[src/rtl/memory_arbiter.sv]
// Two-port arbiter in front of the single-ported fast_memory: CPU has fixed priority,
// DMA wins after MAX_WAIT consecutive lost arbitrations. Grant, bus drive and read return are registered.
//
// state   | meaning
// IDLE    | no access on the memory bus this cycle
// ACC_CPU | captured CPU access is on the memory bus
// ACC_DMA | captured DMA access is on the memory bus
module memory_arbiter #(
  parameter int          DATA_W   = 16,
  parameter int          ADDR_W   = 15,
  parameter int          MAX_WAIT = 4,
  parameter int unsigned RO_BASE  = 'h6000
) (
  input  logic              clk,
  input  logic              reset,
  input  logic              cpu_req,
  input  logic              cpu_we,
  input  logic [ADDR_W-1:0] cpu_addr,
  input  logic [DATA_W-1:0] cpu_wdata,
  output logic              cpu_gnt,
  output logic [DATA_W-1:0] cpu_rdata,
  output logic              cpu_rvalid,
  input  logic              dma_req,
  input  logic              dma_we,
  input  logic [ADDR_W-1:0] dma_addr,
  input  logic [DATA_W-1:0] dma_wdata,
  output logic              dma_gnt,
  output logic [DATA_W-1:0] dma_rdata,
  output logic              dma_rvalid,
  output logic [ADDR_W-1:0] mem_address,
  output logic [DATA_W-1:0] mem_in,
  output logic              mem_load,
  input  logic [DATA_W-1:0] mem_out
);

  typedef enum logic [1:0] {IDLE, ACC_CPU, ACC_DMA} state_t;

  localparam logic [3:0]        MAX_W  = 4'(MAX_WAIT);
  localparam logic [ADDR_W-1:0] RO_LIM = ADDR_W'(RO_BASE);

  state_t              state_q, state_d;
  logic [3:0]          wait_q, wait_d;
  logic                we_q, we_d;
  logic                cpu_gnt_q, cpu_gnt_d, dma_gnt_q, dma_gnt_d;
  logic                cpu_rvalid_q, cpu_rvalid_d, dma_rvalid_q, dma_rvalid_d;
  logic [DATA_W-1:0]   cpu_rdata_q, cpu_rdata_d, dma_rdata_q, dma_rdata_d;
  logic [ADDR_W-1:0]   mem_address_q, mem_address_d;
  logic [DATA_W-1:0]   mem_in_q, mem_in_d;
  logic                mem_load_q, mem_load_d;

  logic                cpu_wins, dma_wins, any_win, sel_we;
  logic [ADDR_W-1:0]   sel_addr;
  logic [DATA_W-1:0]   sel_wdata;

  always_comb begin
    cpu_wins  = cpu_req && !(dma_req && (wait_q == MAX_W));
    dma_wins  = dma_req && !cpu_wins;
    any_win   = cpu_wins || dma_wins;
    sel_we    = cpu_wins ? cpu_we    : dma_we;
    sel_addr  = cpu_wins ? cpu_addr  : dma_addr;
    sel_wdata = cpu_wins ? cpu_wdata : dma_wdata;

    state_d   = cpu_wins ? ACC_CPU : (dma_wins ? ACC_DMA : IDLE);
    cpu_gnt_d = cpu_wins;
    dma_gnt_d = dma_wins;

    // Writes into the read-only region are granted but never reach the memory.
    mem_load_d    = any_win && sel_we && (sel_addr < RO_LIM);
    mem_address_d = any_win ? sel_addr  : mem_address_q;
    mem_in_d      = any_win ? sel_wdata : mem_in_q;
    we_d          = any_win ? sel_we    : we_q;

    if (cpu_req && dma_req && cpu_wins)
      wait_d = (wait_q == MAX_W) ? wait_q : wait_q + 4'd1;
    else
      wait_d = 4'd0;

    cpu_rvalid_d = (state_q == ACC_CPU) && !we_q;
    dma_rvalid_d = (state_q == ACC_DMA) && !we_q;
    cpu_rdata_d  = cpu_rvalid_d ? mem_out : cpu_rdata_q;
    dma_rdata_d  = dma_rvalid_d ? mem_out : dma_rdata_q;
  end

  always_ff @(posedge clk) begin
    if (reset) begin
      state_q       <= IDLE;
      wait_q        <= 4'd0;
      we_q          <= 1'b0;
      cpu_gnt_q     <= 1'b0;
      dma_gnt_q     <= 1'b0;
      cpu_rvalid_q  <= 1'b0;
      dma_rvalid_q  <= 1'b0;
      cpu_rdata_q   <= '0;
      dma_rdata_q   <= '0;
      mem_address_q <= '0;
      mem_in_q      <= '0;
      mem_load_q    <= 1'b0;
    end else begin
      state_q       <= state_d;
      wait_q        <= wait_d;
      we_q          <= we_d;
      cpu_gnt_q     <= cpu_gnt_d;
      dma_gnt_q     <= dma_gnt_d;
      cpu_rvalid_q  <= cpu_rvalid_d;
      dma_rvalid_q  <= dma_rvalid_d;
      cpu_rdata_q   <= cpu_rdata_d;
      dma_rdata_q   <= dma_rdata_d;
      mem_address_q <= mem_address_d;
      mem_in_q      <= mem_in_d;
      mem_load_q    <= mem_load_d;
    end
  end

  assign cpu_gnt     = cpu_gnt_q;
  assign dma_gnt     = dma_gnt_q;
  assign cpu_rvalid  = cpu_rvalid_q;
  assign dma_rvalid  = dma_rvalid_q;
  assign cpu_rdata   = cpu_rdata_q;
  assign dma_rdata   = dma_rdata_q;
  assign mem_address = mem_address_q;
  assign mem_in      = mem_in_q;
  assign mem_load    = mem_load_q;

endmodule

[config.mk]
export PLATFORM = asap7
export DESIGN_NAME = memory_arbiter
export DESIGN_NICKNAME = d
export VERILOG_FILES = /design/src/rtl/memory_arbiter.sv
export SDC_FILE = /design/constraint.sdc
export NUM_CORES = 1
export LEC_CHECK = 0
export CAP_MARGIN = 20
export CORE_ASPECT_RATIO = 1.4
export CORE_MARGIN = 1
export CORE_UTILIZATION = 63
export CORNER = TC
export CTS_CLUSTER_DIAMETER = 25
export DETAILED_ROUTE_END_ITERATION = 16
export DONT_BUFFER_PORTS = 1
export PLACE_DENSITY_LB_ADDON = 0.08
export SETUP_SLACK_MARGIN = 50.0
export SKIP_LAST_GASP = 1
export SYNTH_ARGS = -nofsm -noshare
export SYNTH_HDL_FRONTEND = slang
export SYNTH_SLANG_ARGS = --single-unit
[constraint.sdc]
# times in ps, capacitances in fF
create_clock -name clk -period 246 [get_ports clk]
set_input_delay 49.2 -clock clk [delete_from_list [all_inputs] [get_ports clk]]
set_output_delay 49.2 -clock clk [all_outputs]
set_load 1 [all_outputs]
* Word-level counts from Yosys, hierarchy flattened
Cells that the tools add are included.
Word-level totals: register bits after elaboration 75, input port bits 84, output and inout bits 68, logic and storage cells 39
Operators by class: $add $sub $neg 1, magnitude comparators 1, equal/unequal tests 3, multiplexer cells 5, bitwise logic cells 1, reductions and logical operators 15
Operator list (number):
- $mux W16 | 1
- $lt A15 B15 Y1 const B | 1
- $mux W15 | 1
- $logic_and A1 B1 Y1 | 9
- $add A4 B1 Y4 const B | 1
- $eq A4 B3 Y1 const B | 1
- $reduce_or A2 Y1 | 2
- $logic_not A1 Y1 | 3
- $eq A2 B1 Y1 const B | 1
- $eq A2 B2 Y1 const B | 1
- $mux W1 | 2
- $mux W2 | 1
- $logic_or A1 B1 Y1 | 1
- $not A1 Y1 | 1

* Depth between registers and ports, before layout
Gate-level depths: netlist of run 1.
depth after elaboration 9, depth in mapped cells 6, gate-level depth less buffers 4

* Worst setup path after synthesis of run 1
OpenSTA, ideal clock, no wires.
path kind register to register, start point register wait_q[0], end point register mem_address_q[0], in the netlist mem_address[0], arrival 208.6 ps, data required time 225.5 ps, slack 16.9 ps, cell stages (with the launch flop) 6, path buffers 1, path through DFFHQNx1 -> NAND2x1 -> OA31x2 -> BUFx3 -> OR3x1 -> AND4x2
On the way: word-level cells in the longest chain between the ends 7
Ends and longest elaborated chain:
- from (decl) | line 42 | logic [3:0] wait_q, wait_d;
- from (signal assigned) | line 100 | wait_q <= wait_d;
- $eq A4 B3 Y1 (*) | line 56 | cpu_wins = cpu_req && !(dma_req && (wait_q == MAX_W));
- $logic_and A1 B1 Y1 (*) | line 56
- $logic_not A1 Y1 (*) | line 56
- $logic_and A1 B1 Y1 (*) | line 56
- $logic_not A1 Y1 | line 57 | dma_wins = dma_req && !cpu_wins;
- $logic_and A1 B1 Y1 | line 57
- $logic_or A1 B1 Y1 | line 58 | any_win = cpu_wins || dma_wins;
- to (signal assigned) | line 108 | mem_address_q <= mem_address_d;
- to (decl) | line 47 | logic [ADDR_W-1:0] mem_address_q, mem_address_d;
Mark *: on every way between the ends. The rest lies on a longest branch, timed or not. A chain may end at the register's enable or synchronous reset.

* Worst setup path in the final report of run 1
start point register wait_q[1], end point register mem_address_q[3], in the netlist mem_address[3]
The elaborated chain is that of the path after synthesis.

==> metrics, run 1 <==
status=completed; register area share after synthesis=43.8%; Cell variety after synth=23; period utilization=94.1%; Starting Density=64.9%; Setup Total Neg Slack=0 ps; via count=3922; start point of the worst hold path=cpu_addr[10]; launching point of the worst reg2reg path=wait_q[1]; minimum clock period=231 ps; Die W=9.47 µm; CP Capture Type=flop; Post-Syn Nets=484; internal power=568 µW; CP peak stage delay=66 ps; Max FO, Critical Path=12; area of the core=75.9 µm²; remaining global-route overflow=0; Ports=152; Max VDD drop=3.51 mV; RePlAce Congestion=0.560; crit path from=wait_q[1]; number of global-route vias before repair=3506; mean post-synth cell area=0.123 µm²; placed cell areas=50.3 µm²; Final Cell Area=63.1 µm²; Clk pwr share=28.3%; Routed Antenna Nets=0; CTS Buf Count=9; Clk Latency, worst-skew pair=64 ps; static leakage=59.6 nW; switching share of power=26.3%; fin nets=588; CTS tree=done; WP data arrival=281 ps; CP Cell Sequence=NAND2x1 > OA31x2 > BUFx6f > OR3x1 > AND4x2; num rows=38; Pre-antenna DRT Iters=4; Yosys reg bits=74; actual slew at the worst max-slew pin=116 ps; slowest CP cell=DFFHQNx1; Detail Placement HPWL=672 µm; Final Hold Fails=0; wire length per cell=2.06 µm; pin count of the biggest net entering global routing=71; switching power=203 µW; Syn Inst Count=400; share of cells above drive strength 1=44.7%; fmax=4.32 GHz; htree depth=3; Clock Skews=5.72 ps; RSZ-0062 raised after global routing=true; Total GRT Usage=10.9%; Gate power share=20.4%; Yosys warnings=1; HP Class=input pin to flop; Final Slew Violations=0; WL final=1200 µm; PortBufs=0; Reg power frac=51.4%; cell family with most CP delay=simple AND/OR/NAND/NOR gates; CTS Root Cell=BUFx2; Final Util=83.2%; Die ar.=118 µm²; Power, Total=771 µW; Mapped Area=49.3 µm²; Final setup viols=0; Data required, critical path=296 ps; Setup CP Type=flop to flop; power per standard cell area=12200 mW/mm²; n_diodes=0; Vias per Instance=6.72; Max-slew headroom=63.7%; clock buffer depth=2; Critical Path Source Type=flop; Clock transition at path regs=36 ps; area grow syn2layout=28.1%; max cap viols=0; drc violations=0; WP buf/inv=1; clk sink count=74; first-pass GRT wire length=1590 µm; Die Ht=12.5 µm; DRT iter0 DRCs=89
[power groups by stage]
stage	logic, mW	registers (mW)	clock network (mW)
2_1_floorplan	0.0988	0.410	0
3_3_place_gp	0.102	0.411	0
3_5_place_dp	0.103	0.411	0
4_1_cts	0.122	0.396	0.218
5_1_grt	0.163	0.396	0.231
6_report	0.157	0.396	0.218
[routing by layer]
layer / up-vias / global-route usage (%) / wire (µm)
M7: - / 0 / 0
M6: 0 / 0 / 0
M5: 0 / 7.77 / 104
M4: 92 / 5.33 / 143
M3: 314 / 21.6 / 589
M2: 2001 / 19.4 / 363
M1: 1515 / - / -
[cells in the final DEF, fill, tap and decap left out, types with 3 or more instances in the layout]
master and n:
AND2x4 3, AND4x2 28, BUFx2 64, AND4x1 3, AND3x1 3, BUFx6f 12, OA211x2 34, BUFx4f 5
INVx1 73, DFFHQNx1 74, AND2x2 3, OR3x1 63, BUFx12f 6, AO21x1 3, NAND2x1 57, BUFx3 49
NAND2x2 10, BUFx10 3
[Yosys cell counts]
cell type	number	share of area, %
NAND2x1	67	12
NOR2x1	2	0.36
AND4x2	28	6.6
AND2x2	5	0.89
OA211x2	34	8.0
AND3x1	4	0.71
AO21x1	3	0.53
XOR2x2	2	0.65
AND4x1	3	0.62
AO31x2	1	0.47
INVx2	1	0.12
BUFx4f	2	0.47
BUFx6f	3	0.89
AND2x4	1	0.30
BUFx2	16	2.4
OR4x1	2	0.41
OA31x2	1	0.44
OAI21x1	1	0.24
INVx1	74	6.6
DFFHQNx1	74	44
OR3x1	65	12
BUFx3	10	1.8
NOR2x2	1	0.30
[cells by family (layout without fill, tap and decap cells)]
logic type | after synthesis | after routing | share of synthesized area [%]
xor+xnor | 2 | 2 | 0.651
compound gates | 40 | 40 | 9.73
flops | 74 | 74 | 43.8
simple gates | 178 | 178 | 33.6
buf+inv | 106 | 214 | 12.2
[layout make-up]
| type | count | area, µm² |
|---|---|---|
| repair buffers | 124 | 11.9 |
| fillers | 299 | 12.8 |
| multi-input cells | 220 | 22.5 |
| clock buffers | 15 | 1.53 |
| inverters | 75 | 3.31 |
| flip-flops and latches | 74 | 21.6 |
| well taps | 76 | 2.22 |
[repair_timing]
item                       in CTS  in global routing
hold buffers                   20                 35
hold endpoints to repair       37                 21
setup buffers                   7                 39
gates resized for setup        34                 12
gates cloned                    9                  1
setup endpoints to repair      71                137
pin swaps                      14                 16
[metrics by stage]
stage	hold slack [ps]	setup slack [ps]	instances
after floorplan	46.6	22.3	400
after global placement	47.7	21.7	458
after detailed placement	47.9	18.6	458
after CTS	4.03	21.0	509
after global routing	-1.05	8.31	584
final	6.46	14.6	584
[flip-flops by register name, summed over array words and instances (netlist names)]
| name | cells |
|---|---|
| cpu_rdata | 16 |
| cpu_rvalid | 1 |
| dma_gnt | 1 |
| dma_rdata | 16 |
| dma_rvalid | 1 |
| mem_address | 15 |
| mem_in | 16 |
| mem_load | 1 |
| state_q | 2 |
| wait_q | 4 |
| we_q | 1 |
[final timing paths]
check             depth (start not counted)  slack, ps         endpoint
setup / recovery                          5         15   mem_address[3]
hold / removal                            2          6  mem_address[10]
setup reg to reg                          5         15   mem_address[3]
hold reg to reg                           2         66   mem_address[7]
No activity file was read; power rests on OpenSTA's default activity.
==> run 2, diff against run 1 <==
- clock period: 246 -> 215 ps (I/O delays scaled with it)
==> metrics, run 2 (same netlist as run 1, synthesis figures left out) <==
fmax=4.26 GHz (-1.5%); CTS tree=done; Inst Count DP=467 (+2.0%); Clk Latency, worst-skew pair=67 ps (+3 ps); internal power=730 µW (+29%); number of global-route vias before repair=4160 (+19%); Vias per Instance=6.59 (-1.8%); CTS Buf Count=9 (unchanged); Final setup viols=35 (+35); Critical Path Source Type=flop; minimum clock period=235 ps (+3.49 ps); Multi-input gate area=22.2 µm² (-1.6%); highest-count cells in the layout ignoring fill and taps=109 x BUFx2, 88 x BUFx3, 74 x DFFHQNx1; wire length per cell=2.04 µm (-1.0%); Pre-antenna DRT Iters=4 (unchanged); PortBufs=0 (unchanged); Max FO, Critical Path=11 (-1); Die Ht=12.5 µm (unchanged); via count=4404 (+12%); Gate power share=21.9% (+1.5 points); hold slack=5.18 ps (-1.28 ps); htree depth=3 (unchanged); Routed Antenna Nets=0 (unchanged); clock buffer depth=2 (unchanged); HP Class=input pin to flop; RePlAce Congestion=0.564 (+0.61%); num rows=38 (unchanged); Final Hold Fails=0 (unchanged); routed wl M3=703 µm (+19%); launching point of the worst reg2reg path=wait_q[3]; remaining global-route overflow=0 (unchanged); Data required, critical path=268 ps (-28 ps); pre-CTS setup slack=-8.83 ps (-27.4 ps); start point of the worst hold path=cpu_we; max cap viols=0 (unchanged); Max VDD drop=4.16 mV (+18%); reg-to-reg endpoint=mem_in[13]; area of the core=75.9 µm² (unchanged); hold path endpoint=we_q; R2R setup slack=-20 ps (-34 ps); WP data arrival=287 ps (+6 ps); Clock Skews=6.62 ps (+0.902 ps); most common cell after layout, fill and taps aside=BUFx2; static leakage=66.9 nW (+12%); WL final=1360 µm (+13%); Fillers=244 (-18%); status=finished, violations left; DRT iter0 DRCs=101 (+13%); Power, Total=983 µW (+28%); register area=21.6 µm² (unchanged); period utilization=109% (+15 points); share of cells above drive strength 1=52.0% (+7.3 points); first-pass GRT wire length=1860 µm (+17%); Worst Hold Depth=2 (unchanged); Setup CP Type=flop to flop; Final Slew Violations=0 (unchanged); Die ar.=118 µm² (unchanged); clk sink count=74 (unchanged); fin nets=671 (+14%); Reg power frac=45.9% (-5.5 points); Detail Placement HPWL=704 µm (+4.7%); n_diodes=0 (unchanged); Total GRT Usage=12.5% (+1.6 points); Reg2Reg Depth=5 (unchanged); violated checks=negative setup slack; Clock transition at path regs=38 ps (+2 ps); Die W=9.47 µm (unchanged); final worst slack=-19.9 ps (-34.5 ps); M4 WL=164 µm (+15%); CTS Root Cell=BUFx2; power per standard cell area=14200 mW/mm² (+16%); actual slew at the worst max-slew pin=71.2 ps (-45.1 ps); switching power=253 µW (+24%); Starting Density=64.9% (unchanged); DRT M2 WL=414 µm (+14%); RSZ-0062 raised after global routing=true; Clk pwr share=32.2% (+3.9 points); Max-slew headroom=77.8% (+14 points); area grow syn2layout=40.4%; CP Capture Type=flop; Finished Layout Cells=668 (+14%); switching share of power=25.7% (-0.64 points); Ports=152 (unchanged); pin count of the biggest net entering global routing=32 (-55%); drc violations=0 (unchanged)
[run 2: changes by cell type in the layout (fill, tap and decap cells not counted), moves of 2 or more]
cell	previous run	this run
BUFx6f	12	20
BUFx12f	6	0
AND2x2	3	5
NAND2x1	57	59
NAND2x2	10	8
BUFx2	64	109
BUFx4f	5	0
AND2x4	3	1
BUFx3	49	88
[run 2: power by group through the flow]
stage	Sequential, mW	Combinational, mW	Clock [mW]
final	0.451	0.215	0.317
after CTS	0.450	0.191	0.314
after floorplan	0.469	0.114	0
after global placement	0.471	0.122	0
after global routing	0.452	0.223	0.329
after detailed placement	0.471	0.123	0
[run 2: through the flow]
step                TNS (ps)  util (%)  cell area [µm²]
finish                  -487      91.1             69.2
global route            -571      91.1             69.2
CTS                     -117      86.7             65.8
detailed placement      -169      67.9             51.5
global placement       -37.1      67.9             51.5
floorplan               -247         -             49.8
[run 2: per-layer routing]
| layer | up-vias | global-route usage, % | share of wire, % |
|---|---|---|---|
| M1 | 1682 | - | - |
| M2 | 2238 | 23.3 | 30 |
| M4 | 87 | 4.91 | 12 |
| M3 | 397 | 26.7 | 52 |
| M5 | 0 | 6.25 | 5.7 |
| M7 | - | 0 | 0 |
| M6 | 0 | 0 | 0 |
[run 2: cell type report]
class                      instances  share of cell area (%)
multi-input combinational        220                    32.1
clock inverter                     1                   0.105
timing repair buffer             207                    25.8
clock buffer                      15                    2.87
sequential                        74                    31.2
inverter                          75                    4.78
tap                               76                    3.20
[run 2: critical path: stages (launching register included)]
cell and delay [ps]:
DFFHQNx1 69, NAND2x1 25, OA31x2 44, BUFx6f 27, OR3x1 18, AND4x2 34
[run 2: worst max-delay path by stage]
stage                     startpoint             end  slack, ps  cells past startpoint
final                      wait_q[3]      mem_in[13]        -20                      5
after floorplan            wait_q[0]  mem_address[0]         -9                      5
after CTS                  wait_q[1]  mem_address[2]         -7                      5
after detailed placement   wait_q[3]      mem_in[10]         -9                      5
after global routing       wait_q[3]      mem_in[13]        -23                      5
after global placement     wait_q[3]      mem_in[12]         -3                      5
[run 2: timing repair]
item | CTS | global route
hold endpoints to repair | 71 | 23
pin swaps | 15 | 2
setup buffers | 61 | 22
hold buffers | 82 | 12
resized for setup | 14 | 8
endpoints found under the setup margin | 142 | 142
cloned | 7 | 1
==> run 3, diff against run 2 <==
- RECOVER_POWER: unset -> 25
==> metrics, run 3 (same netlist as run 1, synthesis figures left out) <==
remaining global-route overflow=0 (unchanged); clock buffer depth=2 (unchanged); Multi-input gate area=22.2 µm² (-0.13%); share of cells above drive strength 1=51.7% (-0.34 points); area grow syn2layout=40.3% (about the same); fmax=4.26 GHz (unchanged); period utilization=109% (unchanged); n_diodes=0 (unchanged); PortBufs=0 (unchanged); Routed Antenna Nets=0 (unchanged); actual slew at the worst max-slew pin=71.2 ps (unchanged); Max VDD drop=4.16 mV (about the same); status=finished, violations left; slowest CP cell=DFFHQNx1; CTS Buf Count=9 (unchanged); DRT iter0 DRCs=101 (unchanged); Critical Path Source Type=flop; launching point of the worst reg2reg path=wait_q[3]; Power, Total=983 µW (about the same); Pre-antenna DRT Iters=4 (unchanged); drc violations=0 (unchanged); highest-count cells in the layout ignoring fill and taps=109 x BUFx2, 88 x BUFx3, 74 x DFFHQNx1; max cap viols=0 (unchanged); violated checks=negative setup slack; pre-CTS setup slack=-8.83 ps (unchanged); CP Cell Sequence=NAND2x1 > OA31x2 > BUFx6f > OR3x1 > AND4x2; minimum clock period=235 ps (unchanged); area of the core=75.9 µm² (unchanged); Clock Skews=6.62 ps (+0.0000400 ps); wire length per cell=2.04 µm (unchanged); Ports=152 (unchanged); Die Ht=12.5 µm (unchanged); Max-slew headroom=77.8% (unchanged); power per standard cell area=14200 mW/mm² (about the same); Clk Latency, worst-skew pair=67 ps (about the same); htree depth=3 (unchanged); final worst slack=-19.9 ps (unchanged); Setup CP Type=flop to flop; Final setup viols=44 (+26%); HP Class=input pin to flop; Critical Path End=mem_in[13]; fin nets=671 (unchanged); number of global-route vias before repair=4160 (unchanged); reg-to-reg endpoint=mem_in[13]; Starting Density=64.9% (unchanged); static leakage=66.8 nW (-0.13%); Data required, critical path=268 ps (about the same); CTS tree=done; Reg2Reg Depth=5 (unchanged); num rows=38 (unchanged); Max FO, Critical Path=11 (unchanged); Die ar.=118 µm² (unchanged); Total GRT Usage=12.5% (unchanged); Fillers=243 (-0.41%); most common cell after layout, fill and taps aside=BUFx2; WL final=1360 µm (unchanged); Die W=9.47 µm (unchanged); CP Capture Type=flop; clk sink count=74 (unchanged); WP data arrival=287 ps (about the same); RePlAce Congestion=0.564 (unchanged); pin count of the biggest net entering global routing=32 (unchanged); CP peak stage delay=69 ps (about the same); register area=21.6 µm² (unchanged); Final Slew Violations=0 (unchanged); Clock transition at path regs=38 ps (about the same); crit path from=wait_q[3]; first-pass GRT wire length=1860 µm (unchanged); CTS Root Cell=BUFx2; via count=4404 (unchanged); Final Hold Fails=0 (unchanged); Vias per Instance=6.59 (unchanged); R2R setup slack=-20 ps (about the same); Detail Placement HPWL=704 µm (unchanged); RSZ-0062 raised after global routing=true
## run 3: cell count changes in the layout (fill, tap and decap cells not counted)
cell,change
OR3x1,+2
OR3x2,-2
## run 3: what timing repair did
action	4_1_cts	5_1_grt
setup buffers	61	22
hold endpoints to repair	71	23
cloned	7	1
pin swaps	15	2
setup endpoints to repair	142	142
gates resized for setup	14	8
hold buffers	82	12
## run 3: worst min path at each step
stage / startpoint / to / slack (ps) / depth (start not counted)
2_1_floorplan: reset / cpu_rvalid / 40 / 1
3_3_place_gp: reset / cpu_rvalid / 41 / 1
3_5_place_dp: reset / cpu_rvalid / 42 / 1
4_1_cts: dma_we / mem_load / 0.1 / 4
5_1_grt: cpu_we / we_q / -0.5 / 2
6_report: cpu_we / we_q / 5 / 2
## run 3: metal layers
layer	vias to the layer above	track usage (%)	routed length (µm)
M3	397	26.7	703
M5	0	6.25	78
M2	2238	23.3	414
M7	-	0	0
M6	0	0	0
M1	1682	-	-
M4	87	4.91	164
## run 3: where the power goes
group	switching (mW)	internal, mW
sequential	0.0159	0.435
clock	0.145	0.172
combinational	0.0914	0.124
total	0.253	0.730
## run 3: worst max-delay path, delay by kind of cell (launching register included)
family	cells	cell delay, ps
buf+inv	1	27
simple gates	3	77
compound gates	1	44
flops	1	69
## run 3: per-stage QoR
stage	util [%]	setup TNS (ps)	cells	hold slack, ps	instance area (µm²)
final	91.1	-503	668	5.18	69.2
after global routing	91.1	-641	668	-0.461	69.2
after CTS	86.7	-117	633	0.114	65.8
after detailed placement	67.9	-169	467	41.6	51.5
after global placement	67.9	-37.1	467	41.4	51.5
after floorplan	-	-247	400	40.2	49.8
## run 3: layout make-up
type,instances,share of cell area [%]
multi-input cells,220,32.0
inverters,75,4.79
repair buffers,207,25.8
clock inverters,1,0.105
clock buffers,15,2.87
flip-flops and latches,74,31.2
well taps,76,3.20
